This design was run with a modified .lib file in place of the original IHP SG13G2 PDK's. Gate delays, capacitances and power were changed (see the excerpt below), so these are not the results of the original IHP SG13G2. The PDK's .lef, .gds and wire RC files are unchanged.

**src/rtl/maxpool2x2_layer3_pkg.sv**
```systemverilog
// Shared defaults and helpers for the layer-3 2x2 max-pooling stage.
package maxpool2x2_layer3_pkg;

  localparam int LAYER3_WIDTH  = 5;
  localparam int LAYER3_DATA_W = 16;
  localparam int LAYER3_CNT_W  = 32;

  // Address width for a buffer of `depth` entries; never narrower than one bit.
  function automatic int idx_width(input int depth);
    return (depth > 1) ? $clog2(depth) : 1;
  endfunction

endpackage

```
**src/rtl/maxpool2x2_layer3_if.sv**
```systemverilog
// Pixel stream into the pooling stage and pooled stream out of it.
interface maxpool2x2_layer3_if #(
  parameter int DATA_W = 16,
  parameter int CNT_W  = 32
);

  logic                     valid_in;
  logic signed [DATA_W-1:0] data_in;
  logic                     valid_out;
  logic signed [DATA_W-1:0] data_out;
  logic [CNT_W-1:0]         out_col;
  logic [CNT_W-1:0]         out_row;
  logic                     frame_done;

  modport master (
    output valid_in,
    output data_in,
    input  valid_out,
    input  data_out,
    input  out_col,
    input  out_row,
    input  frame_done
  );

  modport slave (
    input  valid_in,
    input  data_in,
    output valid_out,
    output data_out,
    output out_col,
    output out_row,
    output frame_done
  );

endinterface

```
**src/rtl/maxpool_line_buffer.sv**
```systemverilog
// One row of horizontal pair maxima; synchronous write, combinational read.
module maxpool_line_buffer
  import maxpool2x2_layer3_pkg::*;
#(
  parameter int DEPTH  = 2,
  parameter int DATA_W = 16,
  localparam int ADDR_W = idx_width(DEPTH)
) (
  input  logic                     clk,
  input  logic                     wr_en,
  input  logic [ADDR_W-1:0]        wr_addr,
  input  logic signed [DATA_W-1:0] wr_data,
  input  logic [ADDR_W-1:0]        rd_addr,
  output logic signed [DATA_W-1:0] rd_data
);

  logic signed [DATA_W-1:0] mem_r [DEPTH];

  // Store the even-row pair maximum for its window column.
  always_ff @(posedge clk) begin
    if (wr_en) begin
      mem_r[wr_addr] <= wr_data;
    end
  end

  assign rd_data = mem_r[rd_addr];

endmodule

```
**src/rtl/maxpool2x2_layer3.sv**
```systemverilog
// 2x2 stride-2 signed max pooling over a WIDTH x WIDTH raster-order feature map.
module maxpool2x2_layer3
  import maxpool2x2_layer3_pkg::*;
#(
  parameter int WIDTH  = LAYER3_WIDTH,
  parameter int DATA_W = LAYER3_DATA_W,
  parameter int CNT_W  = LAYER3_CNT_W
) (
  input  logic               clk,
  input  logic               rst,
  maxpool2x2_layer3_if.slave bus
);

  localparam int P     = WIDTH / 2;
  localparam int IDX_W = idx_width(P);
  localparam logic [CNT_W-1:0] LAST_IDX   = CNT_W'(WIDTH - 1);
  localparam logic [CNT_W-1:0] ACTIVE_LIM = CNT_W'(2 * P);

  logic [CNT_W-1:0]         in_col_r;
  logic [CNT_W-1:0]         in_row_r;
  logic signed [DATA_W-1:0] h_reg_r;
  logic                     valid_out_r;
  logic signed [DATA_W-1:0] data_out_r;
  logic [CNT_W-1:0]         out_col_r;
  logic [CNT_W-1:0]         out_row_r;
  logic                     frame_done_r;

  logic                     col_last_s;
  logic                     row_last_s;
  logic                     active_s;
  logic                     col_odd_s;
  logic                     row_odd_s;
  logic                     h_load_s;
  logic                     lb_wr_s;
  logic                     emit_s;
  logic                     frame_end_s;
  logic [IDX_W-1:0]         lb_addr_s;
  logic signed [DATA_W-1:0] pair_s;
  logic signed [DATA_W-1:0] lb_rd_s;
  logic signed [DATA_W-1:0] pool_s;

  function automatic logic signed [DATA_W-1:0] smax(
    input logic signed [DATA_W-1:0] a,
    input logic signed [DATA_W-1:0] b
  );
    return (a > b) ? a : b;
  endfunction

  // Decode the current raster position and form the pair / window maxima.
  always_comb begin
    col_last_s  = (in_col_r == LAST_IDX);
    row_last_s  = (in_row_r == LAST_IDX);
    active_s    = (in_col_r < ACTIVE_LIM) && (in_row_r < ACTIVE_LIM);
    col_odd_s   = in_col_r[0];
    row_odd_s   = in_row_r[0];
    lb_addr_s   = in_col_r[IDX_W:1];
    h_load_s    = bus.valid_in && active_s && !col_odd_s;
    lb_wr_s     = bus.valid_in && active_s && col_odd_s && !row_odd_s;
    emit_s      = bus.valid_in && active_s && col_odd_s && row_odd_s;
    frame_end_s = bus.valid_in && col_last_s && row_last_s;
    pair_s      = smax(h_reg_r, bus.data_in);
    pool_s      = smax(lb_rd_s, pair_s);
  end

  maxpool_line_buffer #(
    .DEPTH  (P),
    .DATA_W (DATA_W)
  ) u_line_buffer (
    .clk     (clk),
    .wr_en   (lb_wr_s),
    .wr_addr (lb_addr_s),
    .wr_data (pair_s),
    .rd_addr (lb_addr_s),
    .rd_data (lb_rd_s)
  );

  // Raster position counters; the last pixel of a frame wraps straight to (0,0).
  always_ff @(posedge clk or negedge rst) begin
    if (!rst) begin
      in_col_r <= '0;
      in_row_r <= '0;
    end else if (bus.valid_in) begin
      if (col_last_s) begin
        in_col_r <= '0;
        in_row_r <= row_last_s ? '0 : in_row_r + CNT_W'(1);
      end else begin
        in_col_r <= in_col_r + CNT_W'(1);
      end
    end
  end

  // Left pixel of each horizontal pair.
  always_ff @(posedge clk or negedge rst) begin
    if (!rst) begin
      h_reg_r <= '0;
    end else if (h_load_s) begin
      h_reg_r <= bus.data_in;
    end
  end

  // Pooled result registers; data and coordinates hold between pulses.
  always_ff @(posedge clk or negedge rst) begin
    if (!rst) begin
      valid_out_r  <= 1'b0;
      data_out_r   <= '0;
      out_col_r    <= '0;
      out_row_r    <= '0;
      frame_done_r <= 1'b0;
    end else begin
      valid_out_r  <= emit_s;
      frame_done_r <= frame_end_s;
      if (emit_s) begin
        data_out_r <= pool_s;
        out_col_r  <= in_col_r >> 1;
        out_row_r  <= in_row_r >> 1;
      end
    end
  end

  assign bus.valid_out  = valid_out_r;
  assign bus.data_out   = data_out_r;
  assign bus.out_col    = out_col_r;
  assign bus.out_row    = out_row_r;
  assign bus.frame_done = frame_done_r;

endmodule

```
**src/flat_wrapper.sv**
```systemverilog
// flat-port wrapper written by rule: the top's interface ports become plain ports
module maxpool2x2_layer3_flat import maxpool2x2_layer3_pkg::*;
#(
  parameter int WIDTH  = LAYER3_WIDTH,
  parameter int DATA_W = LAYER3_DATA_W,
  parameter int CNT_W  = LAYER3_CNT_W
)
  (clk, rst, bus_valid_in, bus_data_in, bus_valid_out, bus_data_out, bus_out_col, bus_out_row, bus_frame_done);
  maxpool2x2_layer3_if #(.DATA_W(DATA_W), .CNT_W(CNT_W)) bus_i ();
  input  logic clk;
  input  logic rst;
  input wire logic [$bits(bus_i.valid_in)-1:0] bus_valid_in;
  input wire logic [$bits(bus_i.data_in)-1:0] bus_data_in;
  output wire logic [$bits(bus_i.valid_out)-1:0] bus_valid_out;
  output wire logic [$bits(bus_i.data_out)-1:0] bus_data_out;
  output wire logic [$bits(bus_i.out_col)-1:0] bus_out_col;
  output wire logic [$bits(bus_i.out_row)-1:0] bus_out_row;
  output wire logic [$bits(bus_i.frame_done)-1:0] bus_frame_done;
  assign bus_i.valid_in = bus_valid_in;
  assign bus_i.data_in = bus_data_in;
  assign bus_valid_out = bus_i.valid_out;
  assign bus_data_out = bus_i.data_out;
  assign bus_out_col = bus_i.out_col;
  assign bus_out_row = bus_i.out_row;
  assign bus_frame_done = bus_i.frame_done;
  maxpool2x2_layer3 #(.WIDTH(WIDTH), .DATA_W(DATA_W), .CNT_W(CNT_W)) u_core (.clk(clk), .rst(rst), .bus(bus_i));
endmodule
```
**config.mk**
```make
export PLATFORM = ihp-sg13g2
export DESIGN_NAME = maxpool2x2_layer3_flat
export DESIGN_NICKNAME = d
export VERILOG_FILES = /design/src/rtl/maxpool2x2_layer3_pkg.sv /design/src/rtl/maxpool2x2_layer3_if.sv /design/src/rtl/maxpool_line_buffer.sv /design/src/rtl/maxpool2x2_layer3.sv /design/src/flat_wrapper.sv
export SDC_FILE = /design/constraint.sdc
export NUM_CORES = 1
export LEC_CHECK = 0
export BUFFER_PORTS_ARGS = -buffer_cell sg13g2_buf_4
export CAP_MARGIN = 5
export CORE_MARGIN = 22
export CORE_UTILIZATION = 63
export CTS_CLUSTER_DIAMETER = 150
export DETAILED_ROUTE_END_ITERATION = 10
export LIB_FILES = /design/modified/sg13g2_stdcell_typ_1p20V_25C.lib
export PLACE_DENSITY = 0.87
export SLEW_MARGIN = 20
export SYNTH_ARGS = -nofsm -noshare
export SYNTH_HDL_FRONTEND = slang
export SYNTH_SLANG_ARGS = --single-unit
export TNS_END_PERCENT = 50
```
**constraint.sdc**
```tcl
create_clock -name clk -period 5.5 [get_ports clk]
set_clock_uncertainty 0.1 [all_clocks]
set_input_delay 0.55 -clock clk [delete_from_list [all_inputs] [get_ports clk]]
set_output_delay 0.55 -clock clk [all_outputs]
set_load 0.01 [all_outputs]
```
**ihp-sg13g2_excerpts/config.mk**
```make
# From ihp-sg13g2/config.mk (excerpt)
# A value set with ?= is a default, which the design's own settings replace.
export DONT_USE_CELLS += \
sg13g2_lgcp_1 \
sg13g2_sighold \
sg13g2_slgcp_1 \
sg13g2_dfrbp_2
export CORE_MARGIN ?= 17.5
export PLACE_DENSITY ?= 0.65
export MIN_ROUTING_LAYER    ?= Metal2
export MAX_ROUTING_LAYER    ?= Metal5
```
**ihp-sg13g2_excerpts/tech.lef**
```lef
# From ihp-sg13g2/lef/sg13g2_tech.lef (excerpt)
LAYER Metal1
  TYPE ROUTING ;
  DIRECTION HORIZONTAL ;
  PITCH 0.42 ;
  WIDTH 0.16 ;
END Metal1
LAYER Metal2
  TYPE ROUTING ;
  DIRECTION VERTICAL ;
  PITCH 0.48 ;
  WIDTH 0.20 ;
END Metal2
LAYER Metal3
  TYPE ROUTING ;
  DIRECTION HORIZONTAL ;
  PITCH 0.42 ;
  WIDTH 0.20 ;
END Metal3
LAYER Metal4
  TYPE ROUTING ;
  DIRECTION VERTICAL ;
  PITCH 0.48 ;
  WIDTH 0.20 ;
END Metal4
LAYER Metal5
  TYPE ROUTING ;
  DIRECTION HORIZONTAL ;
  PITCH 0.42 ;
  WIDTH 0.20 ;
END Metal5
# From ihp-sg13g2/lef/sg13g2_stdcell.lef (excerpt)
SITE CoreSite
  CLASS CORE ;
  SIZE 0.48 BY 3.78 ;
END CoreSite
```
**ihp-sg13g2_excerpts/setRC.tcl**
```tcl
# From ihp-sg13g2/setRC.tcl (excerpt)
# Resistance in kohm and capacitance in pF, per um of wire. Final timing uses extracted values instead.
set_layer_rc -layer Metal2 -resistance 2.53519E-03 -capacitance 1.69121E-04
set_layer_rc -layer Metal3 -resistance 1.54329E-03 -capacitance 1.82832E-04
set_layer_rc -layer Metal4 -resistance 6.31424E-04 -capacitance 1.66454E-04
set_layer_rc -layer Metal5 -resistance 6.84051E-04 -capacitance 8.57431E-05
set_wire_rc -signal -resistance 2.07259E-03 -capacitance 1.73072E-04
set_wire_rc -clock -resistance 2.48603E-03 -capacitance 1.44812E-04
```
**ihp-sg13g2_excerpts/modified/cells.lib**
```liberty
/* Modified .lib (not the original IHP SG13G2 values) */
/* Excerpt of the modified library that the flow read. It holds, for a selection of cell families,
   the type with the most instances after synthesis of run 1. Some cells of the worst setup path
   after layout of run 1 are included. Delay tables are given for some arcs of that path, cut to the
   rows and columns near its slews and loads. Of an arc's conditions, only those that set its delay
   on the path are kept. Further tables are examples, with their first few index points only.
   Everything else is left out. */
/* /design/modified/sg13g2_stdcell_typ_1p20V_25C.lib (modified) */
library (sg13g2_stdcell_typ_1p20V_25C) {
  delay_model : table_lookup;
  capacitive_load_unit (1,pf);
  leakage_power_unit : "1pW";
  time_unit : "1ns";
  voltage_unit : "1V";
  nom_voltage : 1.2;
  power_lut_template (POWER_7x7ds1) {
    variable_1 : input_transition_time;
    variable_2 : total_output_net_capacitance;
  }
  lu_table_template (TIMING_DELAY_7x7ds1) {
    variable_1 : input_net_transition;
    variable_2 : total_output_net_capacitance;
  }
  power_lut_template (passive_POWER_7x1ds1) {
    variable_1 : input_transition_time;
  }
  cell (sg13g2_a21o_1) {
    area : 12.7008;
    pin (X) {
      direction : "output";
      function : "((A1*A2)+B1)";
      max_capacitance : 0.3;
      timing () {
        related_pin : "B1";
        timing_sense : positive_unate;
        timing_type : combinational;
        when : "(A1 * !A2)";
        cell_rise (TIMING_DELAY_7x7ds1) {
          index_1 ("0.0186, 0.0966");
          index_2 ("0.001, 0.0234, 0.039");
          values ( \
            "0.0470756, 0.106072, 0.144584", \
            "0.0773843, 0.137769, 0.176402" \
          );
        }
      }
    }
    pin (A1) {
      direction : "input";
      capacitance : 0.00298934;
    }
    pin (A2) {
      direction : "input";
      capacitance : 0.00308807;
    }
    pin (B1) {
      direction : "input";
      capacitance : 0.00289479;
    }
  }
  cell (sg13g2_a21oi_1) {
    area : 9.072;
    cell_leakage_power : 58.3833;
    pin (Y) {
      direction : "output";
      function : "!((A1*A2)+B1)";
      max_capacitance : 0.3;
    }
    pin (A1) {
      direction : "input";
      capacitance : 0.00331531;
    }
    pin (A2) {
      direction : "input";
      capacitance : 0.00335444;
    }
    pin (B1) {
      direction : "input";
      capacitance : 0.00316612;
    }
  }
  cell (sg13g2_and2_1) {
    area : 9.072;
    cell_leakage_power : 74.3094;
    pin (X) {
      direction : "output";
      function : "(A*B)";
      max_capacitance : 0.3;
      timing () {
        related_pin : "A";
        timing_sense : positive_unate;
        timing_type : combinational;
        cell_rise (TIMING_DELAY_7x7ds1) {
          index_1 ("0.0186, 0.0966, 0.174");
          index_2 ("0.001, 0.0234");
          values ( \
            "0.0570158, 0.116171", \
            "0.084699, 0.144691", \
            "0.102865, 0.163568" \
          );
        }
      }
    }
    pin (A) {
      direction : "input";
      capacitance : 0.00294937;
    }
    pin (B) {
      direction : "input";
      capacitance : 0.0029419;
    }
  }
  cell (sg13g2_buf_1) {
    area : 7.2576;
    cell_leakage_power : 63.9839;
    pin (X) {
      direction : "output";
      function : "A";
      max_capacitance : 0.3;
    }
    pin (A) {
      direction : "input";
      capacitance : 0.00278397;
    }
  }
  cell (sg13g2_buf_4) {
    area : 14.5152;
    pin (X) {
      direction : "output";
      function : "A";
      max_capacitance : 1.2;
      timing () {
        related_pin : "A";
        timing_sense : positive_unate;
        timing_type : combinational;
        cell_fall (TIMING_DELAY_7x7ds1) {
          index_1 ("0.0186, 0.0966, 0.174");
          index_2 ("0.001, 0.0936");
          values ( \
            "0.0512046, 0.10385", \
            "0.081873, 0.135345", \
            "0.10211, 0.157293" \
          );
        }
      }
    }
    pin (A) {
      direction : "input";
      capacitance : 0.00455364;
    }
  }
  cell (sg13g2_dfrbpq_1) {
    area : 48.9888;
    cell_leakage_power : 250.153;
    pin (Q) {
      direction : "output";
      function : "IQ";
      max_capacitance : 0.3;
      timing () {
        related_pin : "CLK";
        timing_sense : non_unate;
        timing_type : rising_edge;
        cell_rise (TIMING_DELAY_7x7ds1) {
          index_1 ("0.0186, 0.0966");
          index_2 ("0.001, 0.0234, 0.039");
          values ( \
            "0.140681, 0.1994, 0.238385", \
            "0.174495, 0.233732, 0.272821" \
          );
        }
      }
    }
    pin (CLK) {
      direction : "input";
      capacitance : 0.00362828;
      internal_power () {
        rise_power (passive_POWER_7x1ds1) {
          index_1 ("0.0186, 0.0966, 0.174");
          values ( \
            "0.00773276, 0.00746235, 0.00748083" \
          );
        }
      }
    }
    pin (D) {
      direction : "input";
      capacitance : 0.0018597;
    }
    pin (RESET_B) {
      direction : "input";
      capacitance : 0.00666352;
    }
    ff (IQ,IQN) {
      clear : "RESET_B'";
      clocked_on : "CLK";
      next_state : "D";
    }
  }
  cell (sg13g2_inv_1) {
    area : 5.4432;
    cell_leakage_power : 25.8313;
    pin (Y) {
      direction : "output";
      function : "!(A)";
      max_capacitance : 0.3;
      timing () {
        related_pin : "A";
        timing_sense : negative_unate;
        timing_type : combinational;
        cell_rise (TIMING_DELAY_7x7ds1) {
          index_1 ("0.0186, 0.0966, 0.174");
          index_2 ("0.001, 0.0234");
          values ( \
            "0.0115162, 0.0475423", \
            "0.0223067, 0.0713322", \
            "0.0276972, 0.0901768" \
          );
        }
      }
    }
    pin (A) {
      direction : "input";
      capacitance : 0.00266673;
    }
  }
  cell (sg13g2_mux2_1) {
    area : 18.144;
    cell_leakage_power : 93.6088;
    pin (X) {
      direction : "output";
      function : "(!S*A0)+(S*A1)";
      max_capacitance : 0.3;
      timing () {
        related_pin : "S";
        timing_sense : positive_unate;
        timing_type : combinational;
        when : "(!A0 * A1)";
        cell_rise (TIMING_DELAY_7x7ds1) {
          index_1 ("0.0966, 0.174");
          index_2 ("0.001, 0.0234, 0.039");
          values ( \
            "0.108877, 0.175953, 0.217996", \
            "0.131246, 0.199383, 0.241514" \
          );
        }
      }
    }
    pin (A0) {
      direction : "input";
      capacitance : 0.00294738;
    }
    pin (A1) {
      direction : "input";
      capacitance : 0.00305769;
    }
    pin (S) {
      direction : "input";
      capacitance : 0.00535333;
    }
  }
  cell (sg13g2_nand2_1) {
    area : 7.2576;
    cell_leakage_power : 41.4353;
    pin (Y) {
      direction : "output";
      function : "!(A*B)";
      max_capacitance : 0.3;
      internal_power () {
        related_pin : "B";
        rise_power (POWER_7x7ds1) {
          index_1 ("0.0186, 0.0966, 0.174");
          index_2 ("0.001, 0.0234, 0.039");
          values ( \
            "0.00195651, 0.00210449, 0.00207974", \
            "0.0018035, 0.00196796, 0.00197317", \
            "0.00192019, 0.0019061, 0.00194332" \
          );
        }
      }
    }
    pin (A) {
      direction : "input";
      capacitance : 0.00282821;
    }
    pin (B) {
      direction : "input";
      capacitance : 0.00291856;
    }
  }
  cell (sg13g2_nand4_1) {
    area : 10.8864;
    pin (Y) {
      direction : "output";
      function : "!(A*B*C*D)";
      max_capacitance : 0.3;
      timing () {
        related_pin : "A";
        timing_sense : negative_unate;
        timing_type : combinational;
        cell_fall (TIMING_DELAY_7x7ds1) {
          index_1 ("0.0186, 0.0966, 0.174, 0.3294");
          index_2 ("0.001, 0.0234");
          values ( \
            "0.0502851, 0.207865", \
            "0.0732897, 0.237161", \
            "0.0894986, 0.266416", \
            "0.112697, 0.319285" \
          );
        }
      }
    }
    pin (A) {
      direction : "input";
      capacitance : 0.00281361;
    }
    pin (B) {
      direction : "input";
      capacitance : 0.00295013;
    }
    pin (C) {
      direction : "input";
      capacitance : 0.00296849;
    }
    pin (D) {
      direction : "input";
      capacitance : 0.00293935;
    }
  }
  cell (sg13g2_nor2_1) {
    area : 7.2576;
    cell_leakage_power : 44.7787;
    pin (Y) {
      direction : "output";
      function : "!(A+B)";
      max_capacitance : 0.3;
    }
    pin (A) {
      direction : "input";
      capacitance : 0.00322312;
    }
    pin (B) {
      direction : "input";
      capacitance : 0.0030942;
    }
  }
  cell (sg13g2_nor4_2) {
    area : 21.7728;
    pin (Y) {
      direction : "output";
      function : "!(A+B+C+D)";
      max_capacitance : 0.6;
      timing () {
        related_pin : "A";
        timing_sense : negative_unate;
        timing_type : combinational;
        cell_rise (TIMING_DELAY_7x7ds1) {
          index_1 ("0.174, 0.3294");
          index_2 ("0.001, 0.0468");
          values ( \
            "0.150248, 0.423021", \
            "0.172418, 0.456655" \
          );
        }
      }
    }
    pin (A) {
      direction : "input";
      capacitance : 0.00610441;
    }
    pin (B) {
      direction : "input";
      capacitance : 0.00606019;
    }
    pin (C) {
      direction : "input";
      capacitance : 0.00601238;
    }
    pin (D) {
      direction : "input";
      capacitance : 0.00586601;
    }
  }
  cell (sg13g2_o21ai_1) {
    area : 9.072;
    cell_leakage_power : 101.312;
    pin (Y) {
      direction : "output";
      function : "!((A1+A2)*B1)";
      max_capacitance : 0.3;
      timing () {
        related_pin : "A2";
        timing_sense : negative_unate;
        timing_type : combinational;
        cell_rise (TIMING_DELAY_7x7ds1) {
          index_1 ("0.0186, 0.0966, 0.174");
          index_2 ("0.001, 0.0234");
          values ( \
            "0.0415235, 0.153618", \
            "0.0624072, 0.178914", \
            "0.0770648, 0.203624" \
          );
        }
      }
      internal_power () {
        related_pin : "B1";
        rise_power (POWER_7x7ds1) {
          index_1 ("0.0186, 0.0966");
          index_2 ("0.001, 0.0234, 0.039");
          values ( \
            "0.00165709, 0.00215961, 0.00215215", \
            "0.00150703, 0.00192866, 0.00196679" \
          );
        }
      }
    }
    pin (A1) {
      direction : "input";
      capacitance : 0.00411329;
    }
    pin (A2) {
      direction : "input";
      capacitance : 0.00407553;
    }
    pin (B1) {
      direction : "input";
      capacitance : 0.00391575;
    }
  }
  cell (sg13g2_or2_1) {
    area : 9.072;
    cell_leakage_power : 81.5754;
    pin (X) {
      direction : "output";
      function : "(A+B)";
      max_capacitance : 0.3;
      timing () {
        related_pin : "A";
        timing_sense : positive_unate;
        timing_type : combinational;
        cell_rise (TIMING_DELAY_7x7ds1) {
          index_1 ("0.0186, 0.0966, 0.174");
          index_2 ("0.001, 0.0234, 0.039");
          values ( \
            "0.032129, 0.0697344, 0.0944912", \
            "0.0533123, 0.091216, 0.116003", \
            "0.0669733, 0.105372, 0.130136" \
          );
        }
      }
    }
    pin (A) {
      direction : "input";
      capacitance : 0.00325875;
    }
    pin (B) {
      direction : "input";
      capacitance : 0.0030322;
    }
  }
  cell (sg13g2_tiehi) {
    area : 7.2576;
    cell_leakage_power : 30.775;
    pin (L_HI) {
      direction : "output";
      function : "1";
    }
  }
  cell (sg13g2_xnor2_1) {
    area : 14.5152;
    cell_leakage_power : 120.756;
    pin (Y) {
      direction : "output";
      function : "!(A^B)";
      max_capacitance : 0.3;
    }
    pin (A) {
      direction : "input";
      capacitance : 0.00601532;
    }
    pin (B) {
      direction : "input";
      capacitance : 0.00544449;
    }
  }
  cell (sg13g2_xor2_1) {
    area : 14.5152;
    pin (X) {
      direction : "output";
      function : "(A^B)";
      max_capacitance : 0.3;
      timing () {
        related_pin : "A";
        timing_sense : positive_unate;
        timing_type : combinational;
        when : "!B";
        cell_fall (TIMING_DELAY_7x7ds1) {
          index_1 ("0.0186, 0.0966, 0.174");
          index_2 ("0.001, 0.0234");
          values ( \
            "0.0823975, 0.140239", \
            "0.109587, 0.168381", \
            "0.127862, 0.188285" \
          );
        }
      }
    }
    pin (A) {
      direction : "input";
      capacitance : 0.00614744;
    }
    pin (B) {
      direction : "input";
      capacitance : 0.0054951;
    }
  }
}
```
Results with the modified .lib:
## The excerpt's cells in the synthesized netlist of run 1

Instances and area:

| library cell | number | total area (µm²) |
|---|---|---|
| dfrbpq_1 | 192 | 9405.8 |
| nand2_1 | 103 | 747.5 |
| o21ai_1 | 87 | 789.3 |
| and2_1 | 79 | 716.7 |
| a21oi_1 | 47 | 426.4 |
| xnor2_1 | 45 | 653.2 |
| mux2_1 | 38 | 689.5 |
| buf_1 | 36 | 261.3 |
| nor2_1 | 36 | 261.3 |
| xor2_1 | 31 | 450.0 |
| inv_1 | 25 | 136.1 |
| nand4_1 | 23 | 250.4 |
| a21o_1 | 9 | 114.3 |
| or2_1 | 7 | 63.5 |
| buf_4 | 3 | 43.5 |
| nor4_2 | 2 | 43.5 |
| tiehi | 1 | 7.3 |
| types not in the excerpt (19) | 165 | 1855.6 |
| total | 929 | 16915.1 |

## Worst setup path after layout of run 1, arc by arc

Loads are pin plus wire capacitance. Wire resistance can move a delay away from a plain table lookup.

- Path kind: input-to-reg
- Arrival at the input port: 0.5500 ns

Arc by arc:

| library cell | pins | transitions | input wire delay (ns) | slew at the input (ns) | fanout | output load (pF) | arc delay (ns) | output arrival (ns) |
|---|---|---|---|---|---|---|---|---|
| buf_4 | A -> X | fall -> fall | 0.0001 | 0.0001 | 6 | 0.0315 | 0.0610 | 0.6110 |
| xor2_1 | A -> X | fall -> fall | 0.0004 | 0.0303 | 1 | 0.0041 | 0.0944 | 0.7059 |
| nor3_1 | B -> Y | fall -> rise | 0.0000 | 0.0553 | 2 | 0.0103 | 0.1629 | 0.8688 |
| nand4_1 | A -> Y | rise -> fall | 0.0001 | 0.1597 | 2 | 0.0175 | 0.2150 | 1.0840 |
| nor4_2 | A -> Y | fall -> rise | 0.0004 | 0.2035 | 6 | 0.0256 | 0.3020 | 1.3864 |
| nor3_1 | B -> Y | rise -> fall | 0.0002 | 0.2666 | 4 | 0.0154 | 0.1492 | 1.5358 |
| nand2_1 | B -> Y | fall -> rise | 0.0002 | 0.1037 | 8 | 0.0357 | 0.1512 | 1.6872 |
| buf_1 | A -> X | rise -> rise | 0.0003 | 0.1405 | 6 | 0.0305 | 0.1484 | 1.8359 |
| buf_1 | A -> X | rise -> rise | 0.0007 | 0.1072 | 7 | 0.0318 | 0.1437 | 1.9803 |
| mux2_1 | S -> X | rise -> rise | 0.0005 | 0.1111 | 1 | 0.0040 | 0.1220 | 2.1028 |
| a21o_1 | B1 -> X | rise -> rise | 0.0000 | 0.0353 | 2 | 0.0074 | 0.0706 | 2.1734 |
| nor4_1 | D -> Y | rise -> fall | 0.0001 | 0.0398 | 1 | 0.0042 | 0.0397 | 2.2132 |
| a221oi_1 | A2 -> Y | fall -> rise | 0.0000 | 0.0466 | 8 | 0.0530 | 0.5251 | 2.7383 |
| buf_1 | A -> X | rise -> rise | 0.0006 | 0.6262 | 8 | 0.0608 | 0.2861 | 3.0250 |
| mux2_1 | S -> X | rise -> fall | 0.0009 | 0.2075 | 1 | 0.0074 | 0.2100 | 3.2359 |
| o21ai_1 | A2 -> Y | fall -> rise | 0.0001 | 0.0505 | 1 | 0.0031 | 0.0608 | 3.2967 |

- Arrival: 3.2967 ns
- Required time: 5.6073 ns
- Slack: 2.3106 ns

Results with the modified .lib:
==> results.toml, run 1 <==
[placement]
dp_worst_setup_slack_ns = 2.02
dp_hpwl_um = 23500
place_area_mm2 = 0.0186
io_buffers = 98
place_congestion = 0.529
dp.cells = 1080

[timing]
setup_ws_ns = 2.31
whs_ns = 0.145
tightest_slew_ns = 0.626
finalSetupViolCount = 0
fanout_violations = 1
period_share = 0.580
finalHoldViolations = 0
rsz0062_at_grt = "no"
fin_tns_setup_ns = 0
slew_headroom = 0.750
period_needed_ns = 3.19
fmax_mhz = 314
slew_violations = 0

[yosys]
synth_area_leaders = "dfrbpq_1, o21ai_1, nand2_1, and2_1, mux2_1"
synth-compound-area-share = 0.101
yosys.area_share.simple = 0.201
yosysUniqueCellTypes = 36
synth_largest_area_cell = "dfrbpq_1"
ys_seq_elements = 192
synth_comb_area_leader = "simple AND/OR/NAND/NOR gates"
seq_area_frac_synth = 0.556
synthMuxAreaShare = 0.0408
syn-mean-instance-area_um2 = 18.2
synth_xor_area_frac = 0.0652
synth_area_mm2 = 0.0169
yosys_warnings = 1
syn_inst = 929
yosysTopAreaCellShare = 0.556

[clock_network]
numCtsBuffers = 49
cts.path.max_buffers = 3
cts_resized = 0
clkSlewWorstSetupHoldPaths_ns = 0.03
cts_htree_levels = 5
cts_setup_buffers = 0
cts-root-buf = "buf_8"
cts_tree = "done"
cts_hold_buf = 0
clock_latency_ns = 0.33
cts_sinks = 192

[floorplan]
nWellTaps = 0
num_io_pins = 101
die_y_um = 208
fp.dieArea_mm2 = 0.0432
dieWidth_um = 208
rows = 43
start_util = 0.636
core-area_mm2 = 0.0266

[critical_path]
crit_path_end_kind = "flop"
cp.arrival_ns = 3.30
crit_fanout = 8
worstPathRequired_ns = 5.61
critPathKind = "input pin to flop"
start_kind = "input pin"

[grt]
antenna_found_initial = 0
grt_overflow = 0
grt_pass1_vias = 7362
grt_max_degree = 17
grt_pass1_wl_um = 49400
grtUsageTotal = 0.0988

[layout]
instances_no_fill = 1129
layout_common_cells = "dfrbpq_1, nand2_1, buf_4, o21ai_1, and2_1"
fin_nets = 1150
layout-drive-gt1-share = 0.142
final_common_cell = "dfrbpq_1"
stdcell_area_mm2 = 0.0201
fillers = 1056
area_growth_pct = 19.1
fin_util = 0.757
area.sequential_mm2 = 0.00941
antenna_cells = 0
multiInputGateArea_mm2 = 0.00690

[drt]
routed_wl_um = 31400
wl_per_cell_um = 27.8
dr.pass1.iters = 4
post-route-drc-count = 0
via_count = 7270
drt-initial-drc-count = 425
ant_nets = 0
vias_per_cell = 6.44

[job]
maxCapViolCount = 0

[pwr]
vdd_drop_max_mv = 5.19
p_total_mw = 4.10
leakagePower_nw = 304
p_per_area_mw_per_mm2 = 204

[hold_path]
hold_class = "flop to flop"

[status]
status = "finished with violations"
violations = "max-fanout violations"
-- critical path: stages --
cell      delay, ns
buf_4          0.06
xor2_1         0.09
nor3_1         0.16
nand4_1        0.22
nor4_2         0.30
nor3_1         0.15
nand2_1        0.15
buf_1          0.15
buf_1          0.14
mux2_1         0.12
a21o_1         0.07
nor4_1         0.04
a221oi_1       0.53
buf_1          0.29
mux2_1         0.21
o21ai_1        0.06
-- cells in the mapped netlist --
master and number:
and3_1 8, nand3b_1 3, and4_2 7, buf_8 3
nor3_1 12, nand2b_1 12, and2_1 79, buf_2 9
a21o_1 9, xnor2_1 45, a21oi_1 47, and2_2 1
dfrbpq_1 192, nand3_1 16, nor4_2 2, or3_1 4
nor2b_1 28, xor2_1 31, tielo 1, buf_1 36
nand4_1 23, nor2_2 2, a221oi_1 15, tiehi 1
nand2_1 103, inv_1 25, a22oi_1 15, nor2_1 36
or2_1 7, mux2_1 38, buf_4 3, or4_1 3
o21ai_1 87, and4_1 8, nor4_1 17, nor3_2 1
-- per-layer routing --
| layer | up-vias | wire length, um | track usage |
|---|---|---|---|
| Metal1 | 3734 | - | - |
| Metal2 | 3337 | 15600 | 0.238 |
| Metal3 | 196 | 14700 | 0.163 |
| Metal4 | 3 | 1130 | 0.00250 |
| Metal5 | - | 12 | 0 |
-- where the power goes --
group | total [mW] | switching [mW] | internal (mW)
logic | 1.28 | 0.813 | 0.471
clock network | 1.10 | 0.504 | 0.597
registers | 1.72 | 0.144 | 1.57
-- logic make-up after synthesis --
family | Yosys count
muxes | 38
xor gates and xnor gates | 76
other | 2
AOI/OAI and AO/OA | 173
and+or+nand+nor | 372
buffers and inverters | 76
DFF | 192
-- worst paths after layout --
| path | from | endpoint | slack (ns) | cells after the start |
|---|---|---|---|---|
| min | u_core.bus.out_col[4]$_DFFE_PN0P_ | u_core.bus.out_col[4]$_DFFE_PN0P_ | 0.15 | 1 |
| max in group asynchronous | rst | u_core.in_row_r[5]$_DFFE_PN0P_ | 3.96 | 6 |
| max reg2reg | u_core.h_reg_r[9]$_DFFE_PN0P_ | u_core.bus.data_out[2]$_DFFE_PN0P_ | 2.38 | 15 |
| max | bus_data_in[10] | u_core.bus.data_out[2]$_DFFE_PN0P_ | 2.31 | 16 |
| min in group asynchronous | rst | u_core.in_col_r[17]$_DFFE_PN0P_ | 0.30 | 1 |
| min reg2reg | u_core.bus.out_col[4]$_DFFE_PN0P_ | u_core.bus.out_col[4]$_DFFE_PN0P_ | 0.15 | 1 |
-- state kept, by name, summed over array words and instances (netlist names) --
name                        cells
u_core.in_col_r                32
u_core.in_row_r                32
u_core.h_reg_r                 16
u_core.bus.valid_out            1
u_core.bus.frame_done           1
u_core.u_line_buffer.mem_r     32
u_core.bus.data_out            16
u_core.bus.out_row             31
u_core.bus.out_col             31
-- final cells by class --
cell class | count | area share
clock buffers | 49 | 0.0747
inverters | 25 | 0.00676
multi-input cells | 659 | 0.343
flip-flops and latches | 192 | 0.467
tie cells | 34 | 0.0123
repair buffers | 170 | 0.0966
Note: power is estimated with default switching activity, not from simulation.
==> run 2: changes to the inputs <==
Settings changed: CORE_UTILIZATION 63 to 59, PLACE_DENSITY 0.87 to 0.83.
Clock period 5.5 ns to 3.2 ns, I/O delays scaled along.
Results with the modified .lib:
==> run 2 against run 1 <==
Net effect: the run still ends with max-fanout violations unresolved; die area grew 5.3%; combinational power grew 73%; non-clock buffer count grew 4; power grew 72%; critical path type is now flop to flop; critical endpoint is now u_core.bus.data_out[1]$_DFFE_PN0P_; highest routed layer unchanged.
==> results.toml, run 2 (synthesis gave the netlist of run 1 again) <==
[clock_network]
cts-root-buf = "buf_8"
cts_tree = "done"
cts_htree_levels = 5
numCtsBuffers = 49
cts.path.max_buffers = 3
cts_hold_buf = 0
clock_latency_ns = 0.32
clkSlewWorstSetupHoldPaths_ns = 0.03
cts_resized = 0
cts_sinks = 192
cts_setup_buffers = 0

[hold_path]
min_from = "bus_data_in[5]"
min_to = "u_core.h_reg_r[5]$_DFFE_PN0P_"
hold_class = "input pin to flop"
min_path_cells = 3

[layout]
area_growth_pct = 19.2
instances_no_fill = 1133
final_common_cell = "dfrbpq_1"
layout_common_cells = "dfrbpq_1, nand2_1, buf_4, o21ai_1, and2_1"
layout-drive-gt1-share = 0.142
fin_nets = 1154
reg_top3 = "u_core.in_col_r: 32 flops, u_core.in_row_r: 32 flops, u_core.u_line_buffer.mem_r: 32 flops"
antenna_cells = 0

[floorplan]
rows = 44
core-area_mm2 = 0.0281
dieWidth_um = 213
die_y_um = 213
fp.dieArea_mm2 = 0.0455
start_util = 0.602
nWellTaps = 0
num_io_pins = 101

[critical_path]
critPathKind = "flop to flop"
crit_path_end_kind = "flop"
cp.arrival_ns = 2.85
reg2regPathDepth = 15
crit_fanout = 8
worstPathRequired_ns = 3.31
start_kind = "flop"
r2r-end = "u_core.bus.data_out[1]$_DFFE_PN0P_"
ff2ff_setup_slack_ns = 0.46
r2r_start = "u_core.h_reg_r[9]$_DFFE_PN0P_"
crit_start = "u_core.h_reg_r[9]$_DFFE_PN0P_"

[drt]
dr_wl_metal4_um = 1000
dr.pass1.iters = 4
wl_metal2_um = 15400
wl_per_cell_um = 27.7
drt-initial-drc-count = 301
vias_per_cell = 6.27
via_count = 7101
dr_wl_metal3_um = 14900
post-route-drc-count = 0
routed_wl_um = 31300
ant_nets = 0

[status]
violations = "max-fanout violations"
status = "finished with violations"

[grt]
grt_max_degree = 17
grt_pass1_wl_um = 49800
grt_pass1_vias = 7383
gr-usage-metal2 = 0.223
grtUsagemetal3 = 0.156
grt-busiest-layer = "Metal2"
antenna_found_initial = 0
grt_overflow = 0
grtUsagemetal4 = 0.00305
grtUsageTotal = 0.0937

[timing]
slew_headroom = 0.858
fmax_mhz = 365
slew_violations = 0
finalSetupViolCount = 0
period_needed_ns = 2.74
tightest_slew_ns = 0.355
fanout_violations = 1
rsz0062_at_grt = "no"
fin_tns_setup_ns = 0
finalHoldViolations = 0
period_share = 0.856

[pwr]
vdd_drop_max_mv = 4.66
leakagePower_nw = 350
p_per_area_mw_per_mm2 = 349

[placement]
dp_hpwl_um = 23500
dp.cells = 1084
place_congestion = 0.547
io_buffers = 98

[job]
maxCapViolCount = 0
-- run 2: worst max-delay path by stage --
| stage | to | slack [ns] | cells past startpoint |
|---|---|---|---|
| global route | u_core.bus.data_out[1]$_DFFE_PN0P_ | 0.24 | 14 |
| detailed placement | u_core.bus.data_out[1]$_DFFE_PN0P_ | 0.33 | 16 |
| global placement | u_core.bus.data_out[11]$_DFFE_PN0P_ | 0.42 | 16 |
| CTS | u_core.bus.data_out[12]$_DFFE_PN0P_ | 0.49 | 15 |
| floorplan | u_core.in_col_r[31]$_DFFE_PN0P_ | 0.83 | 14 |
| finish | u_core.bus.data_out[1]$_DFFE_PN0P_ | 0.46 | 15 |
-- run 2: final cells by class --
type                            count  area [um^2]
Sequential cell                   192         9410
Tie cell                           34          247
Multi-Input combinational cell    659         6900
Clock buffer                       49         1500
Timing Repair Buffer              174         1980
Fill cell                        1199         7930
Inverter                           25          136
-- run 2: layer usage --
layer / part of all wire / up-vias
Metal1: - / 3729
Metal2: 0.49 / 3228
Metal3: 0.48 / 141
Metal4: 0.032 / 3
Metal5: 0.00086 / -
-- run 2: power breakdown --
| part | internal (mW) | switching (mW) |
|---|---|---|
| clock network | 1.03 | 0.854 |
| logic | 0.816 | 1.40 |
| registers | 2.70 | 0.239 |
-- run 2: critical path: stages (launching register included) --
cell and delay, ns:
dfrbpq_1 0.22, xor2_1 0.12, nor3_1 0.14, nand4_1 0.21, nor4_1 0.31, o21ai_1 0.15
nor2_1 0.22, buf_1 0.17, mux2_1 0.13, o21ai_1 0.04, or3_1 0.08, a221oi_1 0.13
buf_2 0.14, buf_1 0.21, mux2_1 0.20, o21ai_1 0.06
-- run 2: through the flow --
step,util,setup WS (ns),hold WS [ns],power (mW),area (um^2)
final,0.718,0.460,0.0541,7.04,20200
after detailed placement,0.664,0.334,0.141,5.13,18700
after floorplan,-,0.826,0.128,4.55,17100
after global placement,0.664,0.416,0.136,5.08,18700
after CTS,0.718,0.493,0.0390,7.04,20200
after global routing,0.718,0.241,0.0301,7.43,20200
